`src/rtl/sdrc_app_arb.sv`:
```
// Two-port round-robin arbiter in front of the SDRAM controller application port.
// Ports: p0_*/p1_* requester sides, app_* core side, sdram_clk/sdram_resetn.
module sdrc_app_arb #(
  parameter int APP_AW = 26,
  parameter int dw     = 32,
  parameter int bl     = 9
) (
  input  logic              sdram_clk,
  input  logic              sdram_resetn,
  input  logic              p0_req,
  input  logic [APP_AW-1:0] p0_req_addr,
  input  logic [bl-1:0]     p0_req_len,
  input  logic              p0_req_wr_n,
  output logic              p0_req_ack,
  output logic              p0_gnt,
  input  logic [dw-1:0]     p0_wr_data,
  input  logic [dw/8-1:0]   p0_wr_en_n,
  output logic              p0_wr_next,
  output logic              p0_rd_valid,
  output logic              p0_last_rd,
  output logic [dw-1:0]     p0_rd_data,
  input  logic              p1_req,
  input  logic [APP_AW-1:0] p1_req_addr,
  input  logic [bl-1:0]     p1_req_len,
  input  logic              p1_req_wr_n,
  output logic              p1_req_ack,
  output logic              p1_gnt,
  input  logic [dw-1:0]     p1_wr_data,
  input  logic [dw/8-1:0]   p1_wr_en_n,
  output logic              p1_wr_next,
  output logic              p1_rd_valid,
  output logic              p1_last_rd,
  output logic [dw-1:0]     p1_rd_data,
  output logic              app_req,
  output logic [APP_AW-1:0] app_req_addr,
  output logic [bl-1:0]     app_req_len,
  output logic              app_req_wr_n,
  input  logic              app_req_ack,
  output logic [dw-1:0]     app_wr_data,
  output logic [dw/8-1:0]   app_wr_en_n,
  input  logic              app_wr_next_req,
  input  logic              app_last_wr,
  input  logic              app_rd_valid,
  input  logic              app_last_rd,
  input  logic [dw-1:0]     app_rd_data
);

  typedef enum logic [1:0] {
    IDLE = 2'd0,
    REQ  = 2'd1,
    WR   = 2'd2,
    RD   = 2'd3
  } state_t;

  state_t state, state_nx;
  logic   owner, owner_nx;
  logic   last_gnt, last_nx;
  logic   cap, sel;
  logic   busy, in_wr, in_rd;

  always_comb begin
    state_nx = state;
    owner_nx = owner;
    last_nx  = last_gnt;
    cap      = 1'b0;
    sel      = 1'b0;
    unique case (state)
      IDLE: begin
        if (p0_req || p1_req) begin
          // tie goes to the port that did not own the last burst
          sel      = (p0_req && p1_req) ? ~last_gnt : p1_req;
          cap      = 1'b1;
          owner_nx = sel;
          state_nx = REQ;
        end
      end
      REQ: begin
        if (app_req_ack)
          state_nx = app_req_wr_n ? RD : WR;
      end
      WR: begin
        if (app_wr_next_req && app_last_wr) begin
          state_nx = IDLE;
          last_nx  = owner;
        end
      end
      RD: begin
        if (app_rd_valid && app_last_rd) begin
          state_nx = IDLE;
          last_nx  = owner;
        end
      end
      default: state_nx = IDLE;
    endcase
  end

  always_ff @(posedge sdram_clk or negedge sdram_resetn) begin
    if (!sdram_resetn) begin
      state        <= IDLE;
      owner        <= 1'b0;
      last_gnt     <= 1'b1;
      app_req_addr <= '0;
      app_req_len  <= '0;
      app_req_wr_n <= 1'b0;
    end else begin
      state    <= state_nx;
      owner    <= owner_nx;
      last_gnt <= last_nx;
      if (cap) begin
        app_req_addr <= sel ? p1_req_addr : p0_req_addr;
        app_req_len  <= sel ? p1_req_len  : p0_req_len;
        app_req_wr_n <= sel ? p1_req_wr_n : p0_req_wr_n;
      end
    end
  end

  assign busy  = (state != IDLE);
  assign in_wr = (state == WR);
  assign in_rd = (state == RD);

  assign app_req = (state == REQ);
  assign p0_gnt  = busy & ~owner;
  assign p1_gnt  = busy &  owner;

  assign p0_req_ack = app_req & app_req_ack & ~owner;
  assign p1_req_ack = app_req & app_req_ack &  owner;

  assign p0_wr_next = in_wr & ~owner & app_wr_next_req;
  assign p1_wr_next = in_wr &  owner & app_wr_next_req;

  assign app_wr_data = !busy ? '0 : owner ? p1_wr_data : p0_wr_data;
  assign app_wr_en_n = !busy ? '1 : owner ? p1_wr_en_n : p0_wr_en_n;

  assign p0_rd_valid = in_rd & ~owner & app_rd_valid;
  assign p1_rd_valid = in_rd &  owner & app_rd_valid;
  assign p0_last_rd  = in_rd & ~owner & app_last_rd;
  assign p1_last_rd  = in_rd &  owner & app_last_rd;

  assign p0_rd_data = app_rd_data;
  assign p1_rd_data = app_rd_data;

endmodule
```
`config.mk`:
```
export PLATFORM = asap7
export DESIGN_NAME = sdrc_app_arb
export DESIGN_NICKNAME = d
export VERILOG_FILES = /design/src/rtl/sdrc_app_arb.sv
export SDC_FILE = /design/constraint.sdc
export NUM_CORES = 1
export LEC_CHECK = 0
export BUFFER_PORTS_ARGS = -buffer_cell BUFx2_ASAP7_75t_R
export CORE_ASPECT_RATIO = 0.75
export CORE_MARGIN = 3
export CORE_UTILIZATION = 42
export CORNER = TC
export DETAILED_ROUTE_END_ITERATION = 10
export PLACE_DENSITY = 0.88
export SETUP_SLACK_MARGIN = 40.0
export SYNTH_ARGS = -nofsm -noshare
export SYNTH_HDL_FRONTEND = slang
export SYNTH_SLANG_ARGS = --single-unit
```
`constraint.sdc`:
```
# times in ps, capacitances in fF
create_clock -name sdram_clk -period 550 [get_ports sdram_clk]
set_input_delay 110 -clock sdram_clk [delete_from_list [all_inputs] [get_ports sdram_clk]]
set_output_delay 110 -clock sdram_clk [all_outputs]
set_load 0.5 [all_outputs]
```
==> results.sh, run 1 <==
export IMPL_nets=727
export IMPL_cts_root_buffer="BUFx4"
export IMPL_cts_path_max_buffers=2
export IMPL_r2r_end="app_req_len[1]$_DFFE_PN0P_"
export IMPL_rrSetupSlack_ps=208
export IMPL_endpoint_kind="output pin"
export IMPL_r2r_start="state[1]$_DFFE_PN0P_"
export IMPL_drc=0
export IMPL_dpl_cell_count=597
export IMPL_maxSlewHeadroom=0.170
export IMPL_syn_area_sq_um=43.0
export IMPL_tightest_slew_ps=266
export IMPL_clkTransAtPathRegs_ps=24
export IMPL_clock_fmax_ghz=2.11
export IMPL_grt_pass1_wl_microns=2620
export IMPL_startpoint="state[1]$_DFFE_PN0P_"
export IMPL_grt_pass1_vias=4025
export IMPL_grt_max_degree=51
export IMPL_rsz0062_at_grt="false"
export IMPL_drtPass1Iterations=2
export IMPL_rows=31
export IMPL_wire_per_inst_microns=3.19
export IMPL_gp_congestion=0.606
export IMPL_ys_types=21
export IMPL_die_w_microns=17.7
export IMPL_coreArea_sq_um=97.2
export IMPL_p_leak_uw=0.0407
export IMPL_fill_cells=530
export IMPL_routed_via_density=7.22
export IMPL_finalPower_uw=618
export IMPL_post_route_min_period_ps=473
export IMPL_grt_overflow_total=0
export IMPL_final_cell_area_sq_um=57.8
export IMPL_status="completed"
export IMPL_syn_area_per_cell_sq_um=0.122
export IMPL_synthTopCellsByArea="DFFASRHQNx1 (35%), BUFx2 (15%), OA211x2 (10%)"
export IMPL_drive_gt1_frac=0.541
export IMPL_postRouteAntennaNets=0
export IMPL_post_route_period_util=0.860
export IMPL_final_cell_mix="BUFx2 (235), INVx1 (43), DFFASRHQNx1 (40), TIEHIx1 (40), OA211x2 (37)"
export IMPL_synth_area_leader_cell="DFFASRHQNx1"
export IMPL_worstPathArrival_ps=363
export IMPL_via_count=4369
export IMPL_stdcell_count=605
export IMPL_powerDensity_nw_per_um2=10700
export IMPL_finClkSkew_ps=3.08
export IMPL_finalMaxSlewViolations=0
export IMPL_grtUsageTotal=0.0830
export IMPL_hpwl_microns=1640
export IMPL_hold_viol_final=0
export IMPL_first_iter_violations=152
export IMPL_cts_resized_gates=0
export IMPL_clock_latency_ps=56
export IMPL_multi_input_area_sq_um=18.8
export IMPL_yosys_area_top_type_share=0.353
export IMPL_cts_buffers=5
export IMPL_crit_path_max_fanout=33
export IMPL_n_antenna_cell=0
export IMPL_ff2ff_path_depth=5
export IMPL_port_buffers=235
export IMPL_finalSetupViolCount=0
export IMPL_final_common_cell="BUFx2"
export IMPL_cts_sinks=40
export IMPL_cts_hold_buf=0
export IMPL_cp_endpoint="app_wr_data[27]"
export IMPL_ff_latch_area_sq_um=15.2
export IMPL_worstPathRequired_ps=440
export IMPL_postCtsSetupBuffers=0
export IMPL_setup_worst_path_class="register to output pin"
export IMPL_ys_warn_count=1
export IMPL_wirelength_microns=1930
export IMPL_ir_drop_uv=2470
export IMPL_start_util=0.442
export IMPL_max_cap_violations=0
export IMPL_start_kind="register"
export IMPL_cts_tree="built"
export IMPL_hp_class="register to register"
export IMPL_pin_count=332
export IMPL_dpl_cell_area_sq_um=56.7
export IMPL_dieArea_sq_um=261
export IMPL_area_growth_pct=34.5
export IMPL_die_y_microns=14.8
export IMPL_yosysSeqAreaShare=0.353
export IMPL_cts_max_level=2
export IMPL_syn_instance_count=351
export IMPL_totalNegativeSetupSlack_ps=0
export IMPL_ys_ff_latch=40
-- metal layers --
layer	up-vias	global-route usage	routed length, microns
M5	60	0.0626	303
M4	198	0.0764	392
M3	471	0.126	661
M2	2103	0.147	543
M7	-	0	0
M6	2	0.0116	27
M1	1535	-	-
-- worst min-delay path by stage --
stage | startpoint | end | slack, ps | depth (start not counted)
final | last_gnt$_DFFE_PN1P_ | last_gnt$_DFFE_PN1P_ | 63 | 1
after global routing | last_gnt$_DFFE_PN1P_ | last_gnt$_DFFE_PN1P_ | 67 | 1
after CTS | last_gnt$_DFFE_PN1P_ | last_gnt$_DFFE_PN1P_ | 65 | 1
after detailed placement | last_gnt$_DFFE_PN1P_ | last_gnt$_DFFE_PN1P_ | 66 | 1
after global placement | last_gnt$_DFFE_PN1P_ | last_gnt$_DFFE_PN1P_ | 64 | 1
after floorplan | last_gnt$_DFFE_PN1P_ | last_gnt$_DFFE_PN1P_ | 62 | 1
-- worst max-delay path, stage by stage (launching register included) --
cell	delay [ps]
DFFASRHQNx1	90
NAND2x1	33
NAND2x1	23
INVx1	82
AO22x1	52
BUFx2	22
-- area by class of cell --
cell class	instances	share of cell area
multi-input cells	175	0.325
repair buffers	237	0.301
flip-flops and latches	40	0.263
inverters	43	0.0326
well taps	62	0.0313
tie cells	40	0.0303
clock buffers	7	0.0154
clock inverters	1	0.00202
-- registers in the layout, summed over array words and instances, names as in the netlist --
signal / cells
app_req_wr_n: 1
last_gnt: 1
app_req_addr: 26
owner: 1
app_req_len: 9
state: 2
-- report_power, final --
group	internal [uW]	leakage (uW)	switching, uW	total [uW]
Sequential	154	0.00750	19.9	174
Clock	31.4	0.00130	29.1	60.5
Combinational	199	0.0319	185	384
-- kinds of logic after synthesis --
logic type	Yosys count	share of synthesized area
and+or+nand+nor	92	0.201
other	1	0.00102
AOI/OAI and AO/OA	83	0.236
buffers and inverters	135	0.209
DFF	40	0.353
-- stage by stage --
stage	utilization	setup slack [ps]	hold WS, ps
6_report	0.594	76.8	63.4
5_1_grt	0.594	59.8	66.7
4_1_cts	0.594	81.6	64.7
3_5_place_dp	0.584	147	65.6
3_3_place_gp	0.584	160	63.9
2_1_floorplan	-	209	62.0
-- cell usage after synthesis (all sizes together) --
cell and instances:
TIEHI 1, NAND2 3, OA33 1, OR4 36, INV 43, AND3 10, OA211 37, AND2 5
OA22 4, DFFASRHQN 40, AOI21 1, OA21 2, AO22 32, BUF 92, OAI21 2, OR3 36
AO21 4, NOR2 2
No activity file was read; power rests on OpenSTA's default activity.
==> run 2: changes to the inputs <==
--- a/config.mk
+++ b/config.mk
@@ -6,12 +6,14 @@
 export NUM_CORES = 1
 export LEC_CHECK = 0
 export BUFFER_PORTS_ARGS = -buffer_cell BUFx2_ASAP7_75t_R
+export CELL_PAD_IN_SITES_DETAIL_PLACEMENT = 0
+export CELL_PAD_IN_SITES_GLOBAL_PLACEMENT = 1
 export CORE_ASPECT_RATIO = 0.75
 export CORE_MARGIN = 3
-export CORE_UTILIZATION = 42
+export CORE_UTILIZATION = 28
 export CORNER = TC
 export DETAILED_ROUTE_END_ITERATION = 10
-export PLACE_DENSITY = 0.88
+export PLACE_DENSITY = 0.87
 export SETUP_SLACK_MARGIN = 40.0
 export SYNTH_ARGS = -nofsm -noshare
 export SYNTH_HDL_FRONTEND = slang
==> run 2 against run 1 <==
Critical path depth unchanged. First-iteration DRC count up 18%. Routed wire length up 1.6%. Die area up 30%. Power down 1.6%. Global-route usage down 1.7 points. Worst hold slack better by 0.66 ps. Register-to-register slack worse by 22 ps. Worst setup slack worse by 3.7 ps. Largest power group unchanged. Critical endpoint is now app_wr_data[20]. Combinational power about the same. Design area up 0.28%.
==> results.sh, run 2 (same netlist as run 1, synthesis figures left out) <==
export IMPL_status="completed"
export IMPL_drtPass1Iterations=3
export IMPL_routed_via_density=7.01
export IMPL_post_route_period_util=0.867
export IMPL_grtUsageTotal=0.0659
export IMPL_stdcell_count=619
export IMPL_port_buffers=235
export IMPL_dpl_cell_count=611
export IMPL_cts_path_max_buffers=2
export IMPL_drc=0
export IMPL_rsz0062_at_grt="false"
export IMPL_cts_tree="built"
export IMPL_drive_gt1_frac=0.541
export IMPL_post_route_min_period_ps=477
export IMPL_finClkSkew_ps=4.07
export IMPL_cp_common_cell="NAND2x1"
export IMPL_die_w_microns=20.3
export IMPL_endpoint_kind="output pin"
export IMPL_wirelength_microns=1960
export IMPL_area_growth_pct=34.8
export IMPL_final_cell_area_sq_um=57.9
export IMPL_die_y_microns=16.7
export IMPL_cts_sinks=40
export IMPL_via_count=4340
export IMPL_worstPathRequired_ps=440
export IMPL_start_kind="register"
export IMPL_ir_drop_uv=2890
export IMPL_totalNegativeSetupSlack_ps=0
export IMPL_gp_congestion=0.675
export IMPL_grt_pass1_vias=4131
export IMPL_tightest_slew_ps=262
export IMPL_hpwl_microns=1660
export IMPL_postRouteAntennaNets=0
export IMPL_finalMaxSlewViolations=0
export IMPL_postCtsSetupBuffers=0
export IMPL_pin_count=332
export IMPL_nets=727
export IMPL_top_regs="app_req_addr (26), app_req_len (9), state (2)"
export IMPL_crit_path_max_fanout=33
export IMPL_max_cap_violations=0
export IMPL_cts_resized_gates=0
export IMPL_largest_reg_flops=26
export IMPL_clock_fmax_ghz=2.10
export IMPL_grt_pass1_wl_microns=2700
export IMPL_maxSlewHeadroom=0.181
export IMPL_hold_viol_final=0
export IMPL_start_util=0.294
export IMPL_clkTransAtPathRegs_ps=26
export IMPL_cts_max_level=2
export IMPL_grt_max_degree=45
export IMPL_cts_root_buffer="BUFx4"
export IMPL_clock_latency_ps=57
export IMPL_n_antenna_cell=0
export IMPL_cts_buffers=5
export IMPL_final_common_cell="BUFx2"
export IMPL_cts_hold_buf=0
export IMPL_hp_class="register to register"
export IMPL_path_cells="NAND2x1, NAND2x1, INVx1, AO22x1, BUFx2"
export IMPL_largest_register="app_req_addr"
export IMPL_setup_worst_path_class="register to output pin"
export IMPL_grt_overflow_total=0
export IMPL_finalSetupViolCount=0
export IMPL_final_cell_mix="BUFx2 (237), INVx1 (43), DFFASRHQNx1 (40), TIEHIx1 (40), OA211x2 (37)"
export IMPL_slowest_stage="DFFASRHQNx1"
export IMPL_coreArea_sq_um=146
export IMPL_p_leak_uw=0.0402
export IMPL_rows=38
export IMPL_worstPathArrival_ps=367
export IMPL_max_stage_delay_ps=92
export IMPL_dieArea_sq_um=340
export IMPL_dpl_cell_area_sq_um=57.2
export IMPL_powerDensity_nw_per_um2=10500
export IMPL_wire_per_inst_microns=3.17
export IMPL_first_iter_violations=179
run 2: changes by cell type in the layout (fill, tap and decap cells not counted):
| cell | change |
|---|---|
| BUFx10 | -1 |
| BUFx2 | +2 |
| BUFx8 | -1 |
| INVx5 | +1 |
| INVx6 | -1 |
run 2: through the flow:
stage                     hold WS, ps  power [uW]  setup WS [ps]   util
after global routing             66.5         641           55.2  0.396
after floorplan                  62.0         434            209      -
after global placement           64.5         561            159  0.391
after detailed placement         65.5         566            145  0.391
final                            64.1         608           73.1  0.396
after CTS                        64.6         617           78.1  0.396
run 2: per-layer routing:
layer | vias to the layer above | GRT usage | wire [microns]
M1 | 1535 | - | -
M2 | 2110 | 0.106 | 515
M3 | 417 | 0.102 | 712
M4 | 224 | 0.0695 | 421
M5 | 52 | 0.0509 | 282
M6 | 2 | 0.00848 | 27
M7 | - | 0 | 0
run 2: report_power, final:
part           internal [uW]  total (uW)  switching, uW
Sequential               154         174           20.1
Clock                   21.2        50.3           29.1
Combinational            199         384            185
Total                    374         608            234
run 2: layout make-up:
cell class,instances,area (sq um)
Clock inverter,1,0.102
Inverter,43,1.88
Sequential cell,40,15.2
Tap cell,76,2.22
Tie cell,40,1.75
Clock buffer,7,0.656
Timing Repair Buffer,237,17.4
Fill cell,770,88.4
Multi-Input combinational cell,175,18.8
run 2: worst max-delay path: cells and delay by family (launching register included):
kind	cells	cell delay, ps
AO/OA/AOI/OAI	1	51
flip-flops	1	92
AND/OR/NAND/NOR	2	57
buffers and inverters	2	99
run 2: worst paths after layout:
| check | startpoint | end | slack, ps | cells after the start |
|---|---|---|---|---|
| max | state[1]$_DFFE_PN0P_ | app_wr_data[20] | 73 | 5 |
| min | last_gnt$_DFFE_PN1P_ | last_gnt$_DFFE_PN1P_ | 64 | 1 |
| min reg2reg | last_gnt$_DFFE_PN1P_ | last_gnt$_DFFE_PN1P_ | 64 | 1 |
| max in group asynchronous | sdram_resetn | last_gnt$_DFFE_PN1P_ | 387 | 1 |
| max reg2reg | state[1]$_DFFE_PN0P_ | app_req_addr[13]$_DFFE_PN0P_ | 186 | 5 |
| min in group asynchronous | sdram_resetn | app_req_addr[20]$_DFFE_PN0P_ | 80 | 1 |
==> run 3: changes to the inputs <==
--- a/config.mk
+++ b/config.mk
@@ -9,7 +9,7 @@
 export CELL_PAD_IN_SITES_DETAIL_PLACEMENT = 0
 export CELL_PAD_IN_SITES_GLOBAL_PLACEMENT = 1
 export CORE_ASPECT_RATIO = 0.75
-export CORE_MARGIN = 3
+export CORE_MARGIN = 1
 export CORE_UTILIZATION = 28
 export CORNER = TC
 export DETAILED_ROUTE_END_ITERATION = 10
==> run 3 against run 2 <==
Clock skew up 0.060 ps. Worst hold slack worse by 0.70 ps. Critical path depth unchanged. Worst setup slack better by 2.6 ps. First-iteration DRC count down 46%. Routed wire length down 30%. Largest cell class unchanged. Largest power group unchanged.
==> results.sh, run 3 (same netlist as run 1, synthesis figures left out) <==
export IMPL_status="completed"
export IMPL_largest_reg_flops=26
export IMPL_nets=728
export IMPL_crit_path_max_fanout=33
export IMPL_hpwl_microns=1080
export IMPL_clock_fmax_ghz=2.11
export IMPL_start_kind="register"
export IMPL_powerDensity_nw_per_um2=10300
export IMPL_hp_class="register to register"
export IMPL_wire_per_inst_microns=2.21
export IMPL_fill_cells=737
export IMPL_clkTransAtPathRegs_ps=25
export IMPL_grt_pass1_vias=4213
export IMPL_pin_count=332
export IMPL_worstPathRequired_ps=440
export IMPL_post_route_min_period_ps=474
export IMPL_r2r_start="state[1]$_DFFE_PN0P_"
export IMPL_routed_via_density=6.92
export IMPL_n_antenna_cell=0
export IMPL_top_usage_layer="M2"
export IMPL_final_common_cell="BUFx2"
export IMPL_via_count=4304
export IMPL_postCtsSetupBuffers=0
export IMPL_ir_drop_uv=2330
export IMPL_tightest_slew_ps=268
export IMPL_rsz0062_at_grt="false"
export IMPL_port_buffers=235
export IMPL_largest_register="app_req_addr"
export IMPL_cts_root_buffer="BUFx4"
export IMPL_grt_use_m4=0.0483
export IMPL_post_route_period_util=0.862
export IMPL_startpoint="state[1]$_DFFE_PN0P_"
export IMPL_drtPass1Iterations=3
export IMPL_max_cap_violations=0
export IMPL_cts_buffers=5
export IMPL_gp_congestion=0.576
export IMPL_endpoint_kind="output pin"
export IMPL_start_util=0.286
export IMPL_finalPower_uw=598
export IMPL_cts_path_max_buffers=2
export IMPL_clock_latency_ps=58
export IMPL_finalSetupViolCount=0
export IMPL_rows=39
export IMPL_final_cell_mix="BUFx2 (235), INVx1 (43), DFFASRHQNx1 (40), TIEHIx1 (40), OA211x2 (37)"
export IMPL_grt_pass1_wl_microns=2090
export IMPL_die_w_microns=16.3
export IMPL_setup_worst_path_class="register to output pin"
export IMPL_top_regs="app_req_addr (26), app_req_len (9), state (2)"
export IMPL_dieArea_sq_um=207
export IMPL_totalNegativeSetupSlack_ps=0
export IMPL_drc=0
export IMPL_worstPathArrival_ps=364
export IMPL_drive_gt1_frac=0.542
export IMPL_postRouteAntennaNets=0
export IMPL_grtUsagem2=0.160
export IMPL_area_growth_pct=35.1
export IMPL_first_iter_violations=96
export IMPL_wirelength_microns=1370
export IMPL_finalMaxSlewViolations=0
export IMPL_cts_sinks=40
export IMPL_gr_usage_m3=0.130
export IMPL_cts_hold_buf=0
export IMPL_cts_tree="built"
export IMPL_hp_start="last_gnt$_DFFE_PN1P_"
export IMPL_p_leak_uw=0.0403
export IMPL_grt_overflow_total=0
export IMPL_grt_max_degree=46
export IMPL_die_y_microns=12.7
export IMPL_cts_resized_gates=0
export IMPL_grtUsageTotal=0.0763
export IMPL_cts_max_level=2
export IMPL_finClkSkew_ps=4.13
export IMPL_coreArea_sq_um=150
export IMPL_maxSlewHeadroom=0.164
export IMPL_hold_viol_final=0
[run 3: layout make-up]
cell class                      instances  area [sq um]  share of cell area
Tie cell                               40          1.75              0.0302
Multi-Input combinational cell        175          18.8               0.324
Clock buffer                            5         0.510             0.00879
Clock inverter                          3         0.277             0.00477
Sequential cell                        40          15.2               0.261
Timing Repair Buffer                  238          17.4               0.300
Inverter                               43          1.88              0.0324
Tap cell                               78          2.27              0.0392
[run 3: routing by layer]
layer / routed length [microns] / vias up
M2: 441 / 2095
M3: 544 / 431
M6: 26 / 0
M1: - / 1537
M7: 0 / -
M5: 129 / 52
M4: 232 / 189
[run 3: metrics by stage]
| step | hold WS [ps] | instances | setup WS, ps | area, sq um | util |
|---|---|---|---|---|---|
| after detailed placement | 65.2 | 614 | 146 | 57.2 | 0.381 |
| after CTS | 64.1 | 622 | 76.9 | 58.0 | 0.387 |
| after global routing | 67.8 | 622 | 53.6 | 58.0 | 0.387 |
| after floorplan | 62.0 | 390 | 209 | 44.7 | - |
| final | 63.4 | 622 | 75.7 | 58.0 | 0.387 |
| after global placement | 64.9 | 614 | 156 | 57.2 | 0.381 |
[run 3: worst max-delay path, stage by stage, from the launching register on]
cell,delay [ps]
DFFASRHQNx1,91
NAND2x1,33
NAND2x1,23
INVx1,82
AO22x1,52
BUFx2,20
[run 3: worst paths after layout]
check	endpoint	cells after the start	slack, ps
max	app_wr_data[7]	5	76
min reg2reg	last_gnt$_DFFE_PN1P_	1	63
min	last_gnt$_DFFE_PN1P_	1	63
min in group asynchronous	app_req_addr[21]$_DFFE_PN0P_	1	78
max in group asynchronous	last_gnt$_DFFE_PN1P_	1	392
max reg2reg	app_req_addr[4]$_DFFE_PN0P_	4	241
[run 3: power by group]
part	internal [uW]	leakage (uW)	switching, uW
Sequential	154	0.00750	20.0
Clock	19.5	0.000929	31.8
Combinational	198	0.0319	175
